### src/rtl/waveform_renderer_pkg.sv
`default_nettype none
// ============================================================================
// waveform_renderer_pkg
// Shared VGA geometry, colour constants and trace margin for the renderer.
// Revision: 1.0
// ============================================================================
package waveform_renderer_pkg;

  localparam int VGA_HOR_RES    = 640;
  localparam int VGA_VER_RES    = 480;
  localparam int RGB_W          = 12;
  localparam int MARGIN_DEFAULT = 4;

  typedef enum logic [RGB_W-1:0] {
    BACKGROUND = 12'h000,
    GRID       = 12'h444,
    TRACE      = 12'h0F0
  } colour_e;

endpackage
`default_nettype wire

### src/rtl/waveform_renderer_trace_pixel_classifier.sv
`default_nettype none
// ============================================================================
// trace_pixel_classifier
// Combinational colour decision for one pixel of a digital trace lane.
// Revision: 1.0
// ============================================================================
module trace_pixel_classifier
  import waveform_renderer_pkg::*;
#(
  parameter int ROW_W  = 9,
  parameter int CHN_W  = 4,
  parameter int MARGIN = MARGIN_DEFAULT
) (
  input  logic             valid_i,
  input  logic             b_i,
  input  logic             p_i,
  input  logic             first_col_i,
  input  logic [ROW_W-1:0] row_i,
  input  logic [ROW_W-1:0] offset_i,
  input  logic [ROW_W-1:0] height_i,
  input  logic [CHN_W-1:0] chan_i,
  output logic [RGB_W-1:0] colour_o
);

  // One extra bit so offset+height near the bottom of the screen cannot wrap.
  logic [ROW_W:0] row_x;
  logic [ROW_W:0] hi_row;
  logic [ROW_W:0] lo_row;
  logic           too_small;
  logic           lit;
  logic           separator;

  always_comb begin
    row_x     = {1'b0, row_i};
    hi_row    = {1'b0, offset_i} + (ROW_W+1)'(MARGIN);
    lo_row    = {1'b0, offset_i} + {1'b0, height_i} - (ROW_W+1)'(MARGIN + 1);
    too_small = {1'b0, height_i} < (ROW_W+1)'(2 * MARGIN + 2);
    lit       = (b_i && (row_x == hi_row)) ||
                (!b_i && (row_x == lo_row)) ||
                ((b_i != p_i) && first_col_i && (row_x >= hi_row) && (row_x <= lo_row));
    separator = (row_i == offset_i) && (chan_i != '0);
    colour_o  = BACKGROUND;
    if (valid_i && !too_small) begin
      if (lit) begin
        colour_o = TRACE;
      end else if (separator) begin
        colour_o = GRID;
      end
    end
  end

endmodule
`default_nettype wire

### src/rtl/waveform_renderer.sv
`default_nettype none
// ============================================================================
// waveform_renderer
// 3-cycle pixel pipeline: sample RAM fetch, edge tracking and trace colouring.
// Revision: 1.0
// ============================================================================
module waveform_renderer
  import waveform_renderer_pkg::*;
#(
  parameter int MAX_CHAN_COUNT = 10,
  parameter int ADDR_W         = 10,
  parameter int H_RES          = VGA_HOR_RES,
  parameter int V_RES          = VGA_VER_RES,
  parameter int MARGIN         = MARGIN_DEFAULT,
  parameter int COLOR_W        = RGB_W
) (
  input  logic                              clk,
  input  logic                              rst_n,
  input  logic                              pixel_valid_i,
  input  logic [$clog2(H_RES)-1:0]          pixel_col_i,
  input  logic [$clog2(V_RES)-1:0]          pixel_row_i,
  input  logic                              hsync_i,
  input  logic                              vsync_i,
  input  logic                              is_channel_i,
  input  logic [$clog2(MAX_CHAN_COUNT)-1:0] channel_number_i,
  input  logic [$clog2(V_RES)-1:0]          channel_height_i,
  input  logic [$clog2(V_RES)-1:0]          channel_offset_i,
  input  logic [2:0]                        zoom_shift_i,
  input  logic [ADDR_W-1:0]                 start_addr_i,
  output logic                              mem_rd_en_o,
  output logic [ADDR_W-1:0]                 mem_addr_o,
  input  logic [MAX_CHAN_COUNT-1:0]         mem_data_i,
  output logic [COLOR_W-1:0]                rgb_o,
  output logic                              hsync_o,
  output logic                              vsync_o,
  output logic                              pixel_valid_o
);

  localparam int COL_W = $clog2(H_RES);
  localparam int ROW_W = $clog2(V_RES);
  localparam int CHN_W = $clog2(MAX_CHAN_COUNT);

  typedef struct packed {
    logic             valid;
    logic             hsync;
    logic             vsync;
    logic             is_channel;
    logic             first_col;
    logic             col_zero;
    logic [COL_W-1:0] idx;
    logic [ROW_W-1:0] row;
    logic [ROW_W-1:0] height;
    logic [ROW_W-1:0] offset;
    logic [CHN_W-1:0] chan;
  } stage_t;

  stage_t                    s1_d, s1_q, s2_q;
  logic                      vsync_prev_q;
  logic [ADDR_W-1:0]         frame_base_q;
  logic [ADDR_W-1:0]         mem_addr_d, mem_addr_q;
  logic [MAX_CHAN_COUNT-1:0] cur_word_d, cur_word_q;
  logic [MAX_CHAN_COUNT-1:0] prev_word_d, prev_word_q;
  logic [COL_W-1:0]          last_idx_d, last_idx_q;
  logic [COL_W-1:0]          col_mask;
  logic [RGB_W-1:0]          colour;
  logic [COLOR_W-1:0]        rgb_q;
  logic                      hsync_q, vsync_q, valid_q;

  always_comb begin
    col_mask         = COL_W'((32'd1 << zoom_shift_i) - 32'd1);
    s1_d.valid       = pixel_valid_i;
    s1_d.hsync       = hsync_i;
    s1_d.vsync       = vsync_i;
    s1_d.is_channel  = is_channel_i;
    s1_d.first_col   = (pixel_col_i & col_mask) == '0;
    s1_d.col_zero    = pixel_col_i == '0;
    s1_d.idx         = pixel_col_i >> zoom_shift_i;
    s1_d.row         = pixel_row_i;
    s1_d.height      = channel_height_i;
    s1_d.offset      = channel_offset_i;
    s1_d.chan        = channel_number_i;
    mem_addr_d       = frame_base_q + ADDR_W'(s1_d.idx);
  end

  // RAM data arrives during S2, so the current word is used combinationally here
  // and registered for the next pixel; prev_word only advances on an index change.
  always_comb begin
    cur_word_d  = s2_q.valid ? mem_data_i : cur_word_q;
    prev_word_d = prev_word_q;
    last_idx_d  = last_idx_q;
    if (s2_q.valid) begin
      last_idx_d = s2_q.idx;
      if (s2_q.col_zero) begin
        prev_word_d = cur_word_d;
      end else if (s2_q.idx != last_idx_q) begin
        prev_word_d = cur_word_q;
      end
    end
  end

  trace_pixel_classifier #(
    .ROW_W  (ROW_W),
    .CHN_W  (CHN_W),
    .MARGIN (MARGIN)
  ) u_classifier (
    .valid_i     (s2_q.valid && s2_q.is_channel),
    .b_i         (cur_word_d[s2_q.chan]),
    .p_i         (prev_word_d[s2_q.chan]),
    .first_col_i (s2_q.first_col),
    .row_i       (s2_q.row),
    .offset_i    (s2_q.offset),
    .height_i    (s2_q.height),
    .chan_i      (s2_q.chan),
    .colour_o    (colour)
  );

  always_ff @(posedge clk or negedge rst_n) begin
    if (!rst_n) begin
      vsync_prev_q <= 1'b0;
      frame_base_q <= '0;
      s1_q         <= '0;
      s2_q         <= '0;
      mem_addr_q   <= '0;
      cur_word_q   <= '0;
      prev_word_q  <= '0;
      last_idx_q   <= '0;
      rgb_q        <= '0;
      hsync_q      <= 1'b0;
      vsync_q      <= 1'b0;
      valid_q      <= 1'b0;
    end else begin
      vsync_prev_q <= vsync_i;
      if (vsync_i && !vsync_prev_q) begin
        frame_base_q <= start_addr_i;
      end
      s1_q         <= s1_d;
      mem_addr_q   <= mem_addr_d;
      s2_q         <= s1_q;
      cur_word_q   <= cur_word_d;
      prev_word_q  <= prev_word_d;
      last_idx_q   <= last_idx_d;
      rgb_q        <= COLOR_W'(colour);
      hsync_q      <= s2_q.hsync;
      vsync_q      <= s2_q.vsync;
      valid_q      <= s2_q.valid;
    end
  end

  assign mem_rd_en_o   = s1_q.valid;
  assign mem_addr_o    = mem_addr_q;
  assign rgb_o         = rgb_q;
  assign hsync_o       = hsync_q;
  assign vsync_o       = vsync_q;
  assign pixel_valid_o = valid_q;

endmodule
`default_nettype wire

### config.mk
export PLATFORM = ihp-sg13g2
export DESIGN_NAME = waveform_renderer
export DESIGN_NICKNAME = d
export VERILOG_FILES = /design/src/rtl/waveform_renderer_pkg.sv /design/src/rtl/waveform_renderer_trace_pixel_classifier.sv /design/src/rtl/waveform_renderer.sv
export SDC_FILE = /design/constraint.sdc
export NUM_CORES = 1
export LEC_CHECK = 0
export BUFFER_PORTS_ARGS = -buffer_cell sg13g2_buf_2
export CORE_ASPECT_RATIO = 1.25
export CORE_MARGIN = 20
export CORE_UTILIZATION = 62
export DETAILED_ROUTE_END_ITERATION = 16
export GPL_ROUTABILITY_DRIVEN = 0
export PLACE_DENSITY = 0.89
export SLEW_MARGIN = 20
export SYNTH_ARGS = -nofsm -noshare
export SYNTH_HDL_FRONTEND = slang
export SYNTH_SLANG_ARGS = --single-unit
### constraint.sdc
create_clock -name clk -period 4.2 [get_ports clk]
set_input_delay 0.84 -clock clk [delete_from_list [all_inputs] [get_ports clk]]
set_output_delay 0.84 -clock clk [all_outputs]
set_load 0.1 [all_outputs]
==> results.sh, run 1 <==
export IMPL_status="finished, violations left"
export IMPL_violations="fanout limit"
export IMPL_synth_comb_area_leader="simple AND/OR/NAND/NOR gates"
export IMPL_ir_worst_vdd_v=0.00202
export IMPL_tightest_slew_ns=0.466
export IMPL_dieArea_mm2=0.0348
export IMPL_drc=0
export IMPL_fin_area_mm2=0.0155
export IMPL_start_util_pct=64.1
export IMPL_grt_antenna_before_repair=0
export IMPL_syn_inst=679
export IMPL_drt_iter0_drc=417
export IMPL_tap_cells=0
export IMPL_slew_violations=0
export IMPL_synth_top_area_cell="dfrbpq_1"
export IMPL_hold_viol_final=0
export IMPL_reg2reg_depth=11
export IMPL_cp_max_fo=8
export IMPL_synth_cell_types=37
export IMPL_ys_seq_area_share_pct=55.3
export IMPL_avgViaCountPerCell=6.89
export IMPL_nets=879
export IMPL_drive_gt1_share_pct=17.6
export IMPL_first_pass_iters=5
export IMPL_placed_cell_area_mm2=0.0139
export IMPL_synthXorXnorAreaFrac_pct=6.34
export IMPL_die_x_um=171
export IMPL_grt_overflow_total=0
export IMPL_vias=5628
export IMPL_synth_compound_area_share_pct=8.89
export IMPL_min_path_cells=0
export IMPL_yosysMostFrequentCell="dfrbpq_1"
export IMPL_multi_input_area_mm2=0.00526
export IMPL_worstPathRequired_ns=4.43
export IMPL_maxCapViolCount=0
export IMPL_cp_start_kind="input pin"
export IMPL_crit_type="in2reg"
export IMPL_end_kind="flip-flop"
export IMPL_fmax_mhz=390
export IMPL_rsz0062_at_grt="no"
export IMPL_cts_buffers=49
export IMPL_synth_commonest_cells="150 x dfrbpq_1, 50 x mux2_1, 47 x buf_1"
export IMPL_setup_viol=0
export IMPL_final_util_pct=74.8
export IMPL_cts_setup_buffers=0
export IMPL_cts_reportedPaths_clkPinSlew_ns=0.02
export IMPL_total_power_mw=4.25
export IMPL_clk_path_buf_depth=3
export IMPL_cts_sinks=150
export IMPL_leakagePower_nw=462
export IMPL_clock_latency_ns=0.36
export IMPL_netlist_area_mm2=0.0133
export IMPL_setup_tns_final_ns=0
export IMPL_core_area_mm2=0.0207
export IMPL_antennaDiodeCount=0
export IMPL_yosys_register_bits=150
export IMPL_fin_cells=817
export IMPL_drv_fanout=1
export IMPL_synthTopCellsByArea="dfrbpq_1 55%, mux2_1 6.8%, xnor2_1 5.0%"
export IMPL_cts_tree="done"
export IMPL_grt_max_degree=17
export IMPL_cts_root_buffer="buf_8"
export IMPL_min_period_over_period_pct=61.1
export IMPL_syn_avg_cell_area_um2=19.6
export IMPL_register_area_mm2=0.00735
export IMPL_ctsHoldBuffers=0
export IMPL_worstHoldPathType="reg2reg"
export IMPL_relSlewSlack_pct=81.4
export IMPL_wl_per_cell_um=29.1
export IMPL_h_tree_depth=5
export IMPL_grt_pass1_wl_um=37100
export IMPL_boundaryPins=96
export IMPL_min_period_ns=2.57
export IMPL_drt_wl_total_um=23800
export IMPL_die_height_um=204
export IMPL_arrival_ns=2.80
export IMPL_synthSimpleGateAreaFrac_pct=14.7
export IMPL_yosys_warnings=1
export IMPL_power_density_mw_per_mm2=274
export IMPL_grt_usage_pct=9.25
export IMPL_cts_resized=0
export IMPL_synth_top_area_share_pct=55.3
export IMPL_port_buffers=89
export IMPL_placed_cells=758
export IMPL_nFillCells=774
export IMPL_detail_route_antenna_nets=0
export IMPL_area_delta_synth_final_pct=16.7
export IMPL_ys_flop_type="dfrbpq_1"
export IMPL_grt_pass1_vias=5471
export IMPL_skew_ns=0.00762
export IMPL_muxShareOfSynthArea_pct=9.69
export IMPL_post_dp_hpwl_um=17800
export IMPL_rows=42
## per-stage QoR
stage / hold WS (ns) / setup slack (ns)
6_report: 0.190 / 1.63
5_1_grt: 0.192 / 1.51
3_3_place_gp: 0.184 / 1.42
2_1_floorplan: 0.184 / 1.75
4_1_cts: 0.190 / 1.67
3_5_place_dp: 0.184 / 1.30
## where the power goes
| group | switching, mW | internal, mW |
|---|---|---|
| Combinational | 0.347 | 0.182 |
| Sequential | 0.0546 | 2.06 |
| Clock | 0.475 | 1.13 |
| Total | 0.877 | 3.38 |
## placed cells by master (no fill, tap or decap), types with 10 or more instances in the layout
cell,count
a21oi_1,28
a221oi_1,21
and2_1,19
buf_1,48
buf_16,16
buf_2,89
buf_8,33
dfrbpq_1,150
inv_1,34
mux2_1,50
mux4_1,10
nand2_1,36
nand2b_1,11
nand4_1,15
nor2_1,42
nor3_1,14
nor4_1,14
o21ai_1,45
or2_1,16
xnor2_1,46
xor2_1,12
## sequential cells by signal, summed over array words and instances, names as in the netlist
name,flops
vsync_o,1
pixel_valid_o,1
s2_q,47
mem_rd_en_o,1
prev_word_q,10
cur_word_q,10
frame_base_q,10
vsync_prev_q,1
hsync_o,1
mem_addr_o,10
rgb_o,3
s1_q,45
last_idx_q,10
## cell type report
type / count / share of cell area (%)
tie: 6 / 0.281
clock inverter: 10 / 0.351
clock buffer: 49 / 9.70
timing repair buffer: 137 / 7.45
sequential: 150 / 47.4
multi-input combinational: 440 / 33.9
inverter: 25 / 0.889
## worst max-delay path, cell delays in order
cell and delay (ns):
buf_2 0.06, buf_1 0.16, buf_1 0.24, mux2_1 0.17
mux4_1 0.21, a22oi_1 0.09, or2_1 0.17, a22oi_1 0.15
nand4_1 0.14, and3_1 0.15, nor2_1 0.08, o21ai_1 0.10
o21ai_1 0.13, xnor2_1 0.11
## cell families (layout without fill, tap and decap cells)
logic type | count (synthesis) | after routing
and+or+nand+nor | 210 | 210
DFF | 150 | 150
AOI/OAI and AO/OA | 112 | 112
buffers and inverters | 88 | 221
muxes | 60 | 60
xor gates and xnor gates | 58 | 58
other | 1 | 6
## final timing paths
path / start / to / slack, ns
min in group asynchronous: rst_n / pixel_valid_o$_DFF_PN0_ / 0.70
worst min register to register: s1_q[39]$_DFF_PN0_ / s2_q[39]$_DFF_PN0_ / 0.19
worst max register to register: s2_q[15]$_DFF_PN0_ / rgb_o[6]$_DFF_PN0_ / 1.79
max in group asynchronous: rst_n / s1_q[5]$_DFF_PN0_ / 2.49
worst min-delay path: s1_q[39]$_DFF_PN0_ / s2_q[39]$_DFF_PN0_ / 0.19
worst max-delay path: zoom_shift_i[0] / mem_addr_o[9]$_DFF_PN0_ / 1.63
## metal layers
| layer | track usage, % | vias up | wire length, um |
|---|---|---|---|
| Metal1 | - | 2765 | - |
| Metal3 | 11.9 | 255 | 8680 |
| Metal4 | 0.529 | 3 | 1600 |
| Metal2 | 26.2 | 2605 | 13500 |
| Metal5 | 0 | - | 11 |
Note: power is estimated with default switching activity, not from simulation.
==> inputs of run 2 (changes only) <==
--- a/config.mk
+++ b/config.mk
@@ -8,10 +8,10 @@
 export BUFFER_PORTS_ARGS = -buffer_cell sg13g2_buf_2
 export CORE_ASPECT_RATIO = 1.25
 export CORE_MARGIN = 20
-export CORE_UTILIZATION = 62
+export CORE_UTILIZATION = 52
 export DETAILED_ROUTE_END_ITERATION = 16
 export GPL_ROUTABILITY_DRIVEN = 0
-export PLACE_DENSITY = 0.89
+export PLACE_DENSITY = 0.8
 export SLEW_MARGIN = 20
 export SYNTH_ARGS = -nofsm -noshare
 export SYNTH_HDL_FRONTEND = slang
==> constraint.sdc (replaced) <==
create_clock -name clk -period 2.2 [get_ports clk]
set_input_delay 0.44 -clock clk [delete_from_list [all_inputs] [get_ports clk]]
set_output_delay 0.44 -clock clk [all_outputs]
set_load 0.1 [all_outputs]
==> run 2 against run 1 <==
Compared with the run above:
- the run still ends with fanout limit unresolved
- critical path type is now reg2reg
- wire length increased by 1.3%
- combinational power increased by 95%
- critical path depth decreased by 3
- power increased by 92%
- largest power group unchanged
- non-clock buffer count increased by 24
- cell count increased by 2.9%
- clock skew increased by 0.0024 ns
- flip-flop and latch count unchanged
- core utilization decreased by 11 points
==> results.sh, run 2 (synthesis gave the netlist of run 1 again) <==
export IMPL_status="finished, violations left"
export IMPL_violations="fanout limit"
export IMPL_post_dp_hpwl_um=18000
export IMPL_power_density_mw_per_mm2=520
export IMPL_avgViaCountPerCell=6.80
export IMPL_leakagePower_nw=697
export IMPL_clock_latency_ns=0.37
export IMPL_fmax_mhz=468
export IMPL_nets=903
export IMPL_tightest_slew_ns=0.351
export IMPL_core_area_mm2=0.0248
export IMPL_clk_path_buf_depth=3
export IMPL_detail_route_antenna_nets=0
export IMPL_hold_viol_final=0
export IMPL_crit_type="reg2reg"
export IMPL_hold_worst_slack_ns=0.162
export IMPL_drc=0
export IMPL_cp_slowest_cell="o21ai_1"
export IMPL_drt_wl_total_um=24100
export IMPL_drive_gt1_share_pct=18.2
export IMPL_grt_usage_pct=8.01
export IMPL_final_common_cell="dfrbpq_1"
export IMPL_vias=5715
export IMPL_first_pass_iters=5
export IMPL_grt_antenna_before_repair=0
export IMPL_cts_buffers=49
export IMPL_grt_max_degree=17
export IMPL_setup_tns_final_ns=0
export IMPL_boundaryPins=96
export IMPL_skew_ns=0.0101
export IMPL_cts_root_buffer="buf_8"
export IMPL_final_cell_mix="148 x dfrbpq_1, 95 x buf_2, 66 x buf_1"
export IMPL_reg_largest_list="s2_q: 47 flops, s1_q: 45 flops"
export IMPL_setup_viol=0
export IMPL_port_buffers=89
export IMPL_wl_metal4_um=1420
export IMPL_rsz0062_at_grt="yes"
export IMPL_rows=46
export IMPL_die_x_um=183
export IMPL_grt_pass1_wl_um=37200
export IMPL_regMostFlops="s2_q"
export IMPL_cp_top_family="compound AO/OA/AOI/OAI gates"
export IMPL_dr_wl_metal3_um=8490
export IMPL_multi_input_area_mm2=0.00527
export IMPL_arrival_ns=2.37
export IMPL_maxCapViolCount=0
export IMPL_antennaDiodeCount=0
export IMPL_cp_max_fo=8
export IMPL_fin_cells=841
export IMPL_wl_per_cell_um=28.7
export IMPL_min_period_over_period_pct=97.2
export IMPL_end_kind="flip-flop"
export IMPL_drt_iter0_drc=487
export IMPL_dieArea_mm2=0.0400
export IMPL_ir_worst_vdd_v=0.00428
export IMPL_register_area_mm2=0.00735
export IMPL_tap_cells=0
export IMPL_min_period_ns=2.14
export IMPL_placed_cells=773
export IMPL_cts_reportedPaths_clkPinSlew_ns=0.02
export IMPL_nFillCells=1138
export IMPL_relSlewSlack_pct=86.0
export IMPL_final_util_pct=63.3
export IMPL_area_delta_synth_final_pct=18.2
export IMPL_slew_violations=0
export IMPL_grt_overflow_total=0
export IMPL_cts_sinks=150
export IMPL_worstPathRequired_ns=2.44
export IMPL_worstHoldPathType="in2reg"
export IMPL_largest_reg_flops=47
export IMPL_drv_fanout=1
export IMPL_die_height_um=219
export IMPL_crit_chain="o21ai_1 -> and4_1 -> nor3_1 -> a21oi_1 -> a21oi_2 -> xnor2_1 -> a221oi_1 -> nand4_1 -> nor3_2 -> a21oi_1 -> nand3b_1"
export IMPL_cts_tree="done"
export IMPL_grt_pass1_vias=5493
export IMPL_wl_metal2_um=14200
export IMPL_cp_start_kind="flip-flop"
export IMPL_cpMostUsedCell="a21oi_1"
export IMPL_critPathBufInv=0
export IMPL_h_tree_depth=5
export IMPL_start_util_pct=53.6
export IMPL_max_stage_delay_ns=0.34
run 2: power by group:
| part | internal [mW] | switching [mW] |
|---|---|---|
| clock | 2.17 | 0.923 |
| sequential | 3.94 | 0.0984 |
| combinational | 0.362 | 0.671 |
run 2: path summary, 6_finish.rpt:
kind,start,end,slack (ns),cells after the start
max in group asynchronous,rst_n,s1_q[45]$_DFF_PN0_,1.17,4
min in group asynchronous,rst_n,s2_q[23]$_DFF_PN0_,0.48,2
hold / removal,channel_offset_i[5],s1_q[9]$_DFF_PN0_,0.16,1
setup / recovery,s2_q[8]$_DFF_PN0_,rgb_o[6]$_DFF_PN0_,0.06,11
hold reg to reg,s1_q[21]$_DFF_PN0_,s2_q[21]$_DFF_PN0_,0.19,0
setup reg to reg,s2_q[8]$_DFF_PN0_,rgb_o[6]$_DFF_PN0_,0.06,11
run 2: worst reg2reg max path, stage delays in order, from the launching register on:
cell	delay (ns)
dfrbpq_1	0.27
o21ai_1	0.35
and4_1	0.25
nor3_1	0.05
a21oi_1	0.15
a21oi_2	0.13
xnor2_1	0.14
a221oi_1	0.20
nand4_1	0.23
nor3_2	0.12
a21oi_1	0.08
nand3b_1	0.07
run 2: area by class of cell:
type	count	share of cell area, %
inverters	25	0.878
flip-flops and latches	150	46.8
clock inverters	10	0.347
multi-input cells	440	33.6
tie cells	6	0.277
repair buffers	161	8.54
clock buffers	49	9.58
run 2: per-layer routing:
| metal | share of wire, % | vias up | global-route usage (%) |
|---|---|---|---|
| Metal5 | 0.087 | - | 0 |
| Metal4 | 5.9 | 4 | 0.123 |
| Metal3 | 35 | 265 | 10.1 |
| Metal2 | 59 | 2627 | 23.4 |
| Metal1 | - | 2819 | - |
run 2: what timing repair did:
item                                   CTS  global route
setup endpoints to repair                0             2
setup buffers                            0             9
gates resized for setup                  0             4
endpoints found under the hold margin    0             0
hold buffers                             0             0
run 2: through the flow:
stage,power [mW],cell area [um^2],setup WS (ns)
2_1_floorplan,4.79,13300,0.149
3_3_place_gp,5.03,14100,0.103
3_5_place_dp,5.06,14100,-0.0501
4_1_cts,8.17,15600,0.0236
5_1_grt,8.40,15700,-0.105
6_report,8.16,15700,0.0617
==> inputs of run 3 (changes only) <==
--- a/config.mk
+++ b/config.mk
@@ -8,10 +8,10 @@
 export BUFFER_PORTS_ARGS = -buffer_cell sg13g2_buf_2
 export CORE_ASPECT_RATIO = 1.25
 export CORE_MARGIN = 20
-export CORE_UTILIZATION = 52
+export CORE_UTILIZATION = 62
 export DETAILED_ROUTE_END_ITERATION = 16
 export GPL_ROUTABILITY_DRIVEN = 0
-export PLACE_DENSITY = 0.8
+export PLACE_DENSITY = 0.89
 export SLEW_MARGIN = 20
 export SYNTH_ARGS = -nofsm -noshare
 export SYNTH_HDL_FRONTEND = slang
==> constraint.sdc (replaced) <==
create_clock -name clk -period 2.5 [get_ports clk]
set_input_delay 0.5 -clock clk [delete_from_list [all_inputs] [get_ports clk]]
set_output_delay 0.5 -clock clk [all_outputs]
set_load 0.1 [all_outputs]
==> run 3 against run 2 <==
Compared with the run above:
- the run still ends with fanout limit unresolved
- via count is 0.26% lower
- flip-flop and latch count stayed put
- clock skew is 0.00052 ns higher
- largest cell class unchanged
- critical path depth stayed put
- hold slack better by 0.024 ns
- highest routed layer unchanged
- first-iteration DRC count is 9.2% lower
- core utilization is 12 points higher
- critical path type unchanged
- combinational power is 13% lower
==> results.sh, run 3 (synthesis gave the netlist of run 1 again) <==
export IMPL_reg_largest_list="s2_q: 47 flops, s1_q: 45 flops"
export IMPL_clk_path_buf_depth=3
export IMPL_boundaryPins=96
export IMPL_leakagePower_nw=466
export IMPL_grt_pass1_wl_um=38200
export IMPL_start_util_pct=64.1
export IMPL_hold_end="s2_q[4]$_DFF_PN0_"
export IMPL_cts_sinks=150
export IMPL_slew_violations=0
export IMPL_h_tree_depth=5
export IMPL_rows=42
export IMPL_worstHoldPathType="reg2reg"
export IMPL_drt_wl_total_um=24900
export IMPL_regMostFlops="s2_q"
export IMPL_die_height_um=204
export IMPL_grt_antenna_before_repair=0
export IMPL_fin_area_mm2=0.0155
export IMPL_hold_worst_slack_ns=0.186
export IMPL_nets=880
export IMPL_cts_reportedPaths_clkPinSlew_ns=0.03
export IMPL_final_common_cell="dfrbpq_1"
export IMPL_fmax_mhz=435
export IMPL_min_from="s1_q[4]$_DFF_PN0_"
export IMPL_min_period_ns=2.30
export IMPL_avgViaCountPerCell=6.97
export IMPL_dieArea_mm2=0.0348
export IMPL_fin_ws_ns=0.202
export IMPL_grtUsagemetal4_pct=0.864
export IMPL_rsz0062_at_grt="no"
export IMPL_first_pass_iters=5
export IMPL_grt_overflow_total=0
export IMPL_antennaDiodeCount=0
export IMPL_relSlewSlack_pct=85.6
export IMPL_cts_root_buffer="buf_8"
export IMPL_core_area_mm2=0.0207
export IMPL_drc=0
export IMPL_r2r_slack_ns=0.20
export IMPL_use_metal2_pct=27.8
export IMPL_placed_cell_area_mm2=0.0139
export IMPL_grt_max_degree=17
export IMPL_clock_latency_ns=0.37
export IMPL_die_x_um=171
export IMPL_crit_type="reg2reg"
export IMPL_place_ws_ns=0.0891
export IMPL_wl_per_cell_um=30.5
export IMPL_reg2reg_depth=11
export IMPL_largest_reg_flops=47
export IMPL_area_delta_synth_final_pct=16.8
export IMPL_vias=5700
export IMPL_skew_ns=0.0106
export IMPL_grt_usage_pct=9.76
export IMPL_drt_iter0_drc=442
export IMPL_post_dp_hpwl_um=17900
export IMPL_ir_worst_vdd_v=0.00271
export IMPL_cts_buffers=49
export IMPL_violations="fanout limit"
export IMPL_final_cell_mix="150 x dfrbpq_1, 91 x buf_2, 50 x mux2_1"
export IMPL_tap_cells=0
export IMPL_end_kind="flip-flop"
export IMPL_cts_tree="done"
export IMPL_status="finished, violations left"
export IMPL_r2r_end="rgb_o[6]$_DFF_PN0_"
export IMPL_drive_gt1_share_pct=17.8
export IMPL_port_buffers=89
export IMPL_maxCapViolCount=0
export IMPL_hold_viol_final=0
export IMPL_arrival_ns=2.54
export IMPL_top_usage_layer="Metal2"
export IMPL_power_density_mw_per_mm2=463
export IMPL_crit_reg2reg_launch="s2_q[15]$_DFF_PN0_"
export IMPL_grt_pass1_vias=5473
export IMPL_setup_viol=0
export IMPL_min_path_cells=0
export IMPL_cp_max_fo=7
export IMPL_cts_resized=0
export IMPL_drv_fanout=1
export IMPL_tightest_slew_ns=0.361
export IMPL_setup_tns_final_ns=0
export IMPL_worstPathRequired_ns=2.74
export IMPL_detail_route_antenna_nets=0
export IMPL_min_period_over_period_pct=91.9
export IMPL_nFillCells=767
export IMPL_cp_start_kind="flip-flop"
export IMPL_use_metal3_pct=12.2
export IMPL_total_power_mw=7.18
[run 3: repair_timing]
| item | 4_1_cts | 5_1_grt |
|---|---|---|
| hold buffers | 0 | 0 |
| hold endpoints to repair | 0 | 0 |
| setup endpoints to repair | 0 | 1 |
| setup buffers | 0 | 2 |
[run 3: worst max-delay path, cell delays in order (launching register included)]
cell	delay (ns)
dfrbpq_1	0.29
xor2_1	0.23
o21ai_1	0.16
a221oi_1	0.26
o21ai_1	0.13
a221oi_1	0.31
nand2_1	0.11
a221oi_1	0.20
and4_1	0.19
a21oi_1	0.05
o21ai_1	0.13
nand3b_1	0.10
[run 3: through the flow]
stage,cells,util [%]
final,818,74.9
after global routing,818,74.9
after CTS,816,74.8
after detailed placement,757,67.3
after global placement,757,67.3
after floorplan,684,-
[run 3: where the power goes]
part | total [mW] | internal [mW] | switching (mW)
Combinational | 0.894 | 0.308 | 0.587
Clock | 2.73 | 1.91 | 0.824
Sequential | 3.55 | 3.46 | 0.0917
[run 3: layer usage]
metal / routed length, um / vias to the layer above
Metal5: 1 / -
Metal4: 2250 / 2
Metal3: 8810 / 308
Metal2: 13900 / 2627
Metal1: - / 2763
[run 3: final cells by class]
class | count | area [um^2] | area share, %
Clock inverter | 10 | 54.4 | 0.351
Inverter | 25 | 138 | 0.889
Tie cell | 6 | 43.5 | 0.281
Clock buffer | 49 | 1500 | 9.69
Sequential cell | 150 | 7350 | 47.4
Multi-Input combinational cell | 440 | 5260 | 33.9
Timing Repair Buffer | 138 | 1170 | 7.52
[run 3: worst max path at each step]
stage / startpoint / to / slack (ns) / cells after the start
finish: s2_q[15]$_DFF_PN0_ / rgb_o[6]$_DFF_PN0_ / 0.20 / 11
detailed placement: zoom_shift_i[0] / mem_addr_o[9]$_DFF_PN0_ / 0.09 / 13
global placement: zoom_shift_i[0] / mem_addr_o[9]$_DFF_PN0_ / 0.28 / 13
CTS: s2_q[15]$_DFF_PN0_ / rgb_o[6]$_DFF_PN0_ / 0.26 / 11
global route: s2_q[15]$_DFF_PN0_ / rgb_o[6]$_DFF_PN0_ / 0.01 / 11
floorplan: zoom_shift_i[0] / mem_addr_o[9]$_DFF_PN0_ / 0.39 / 14
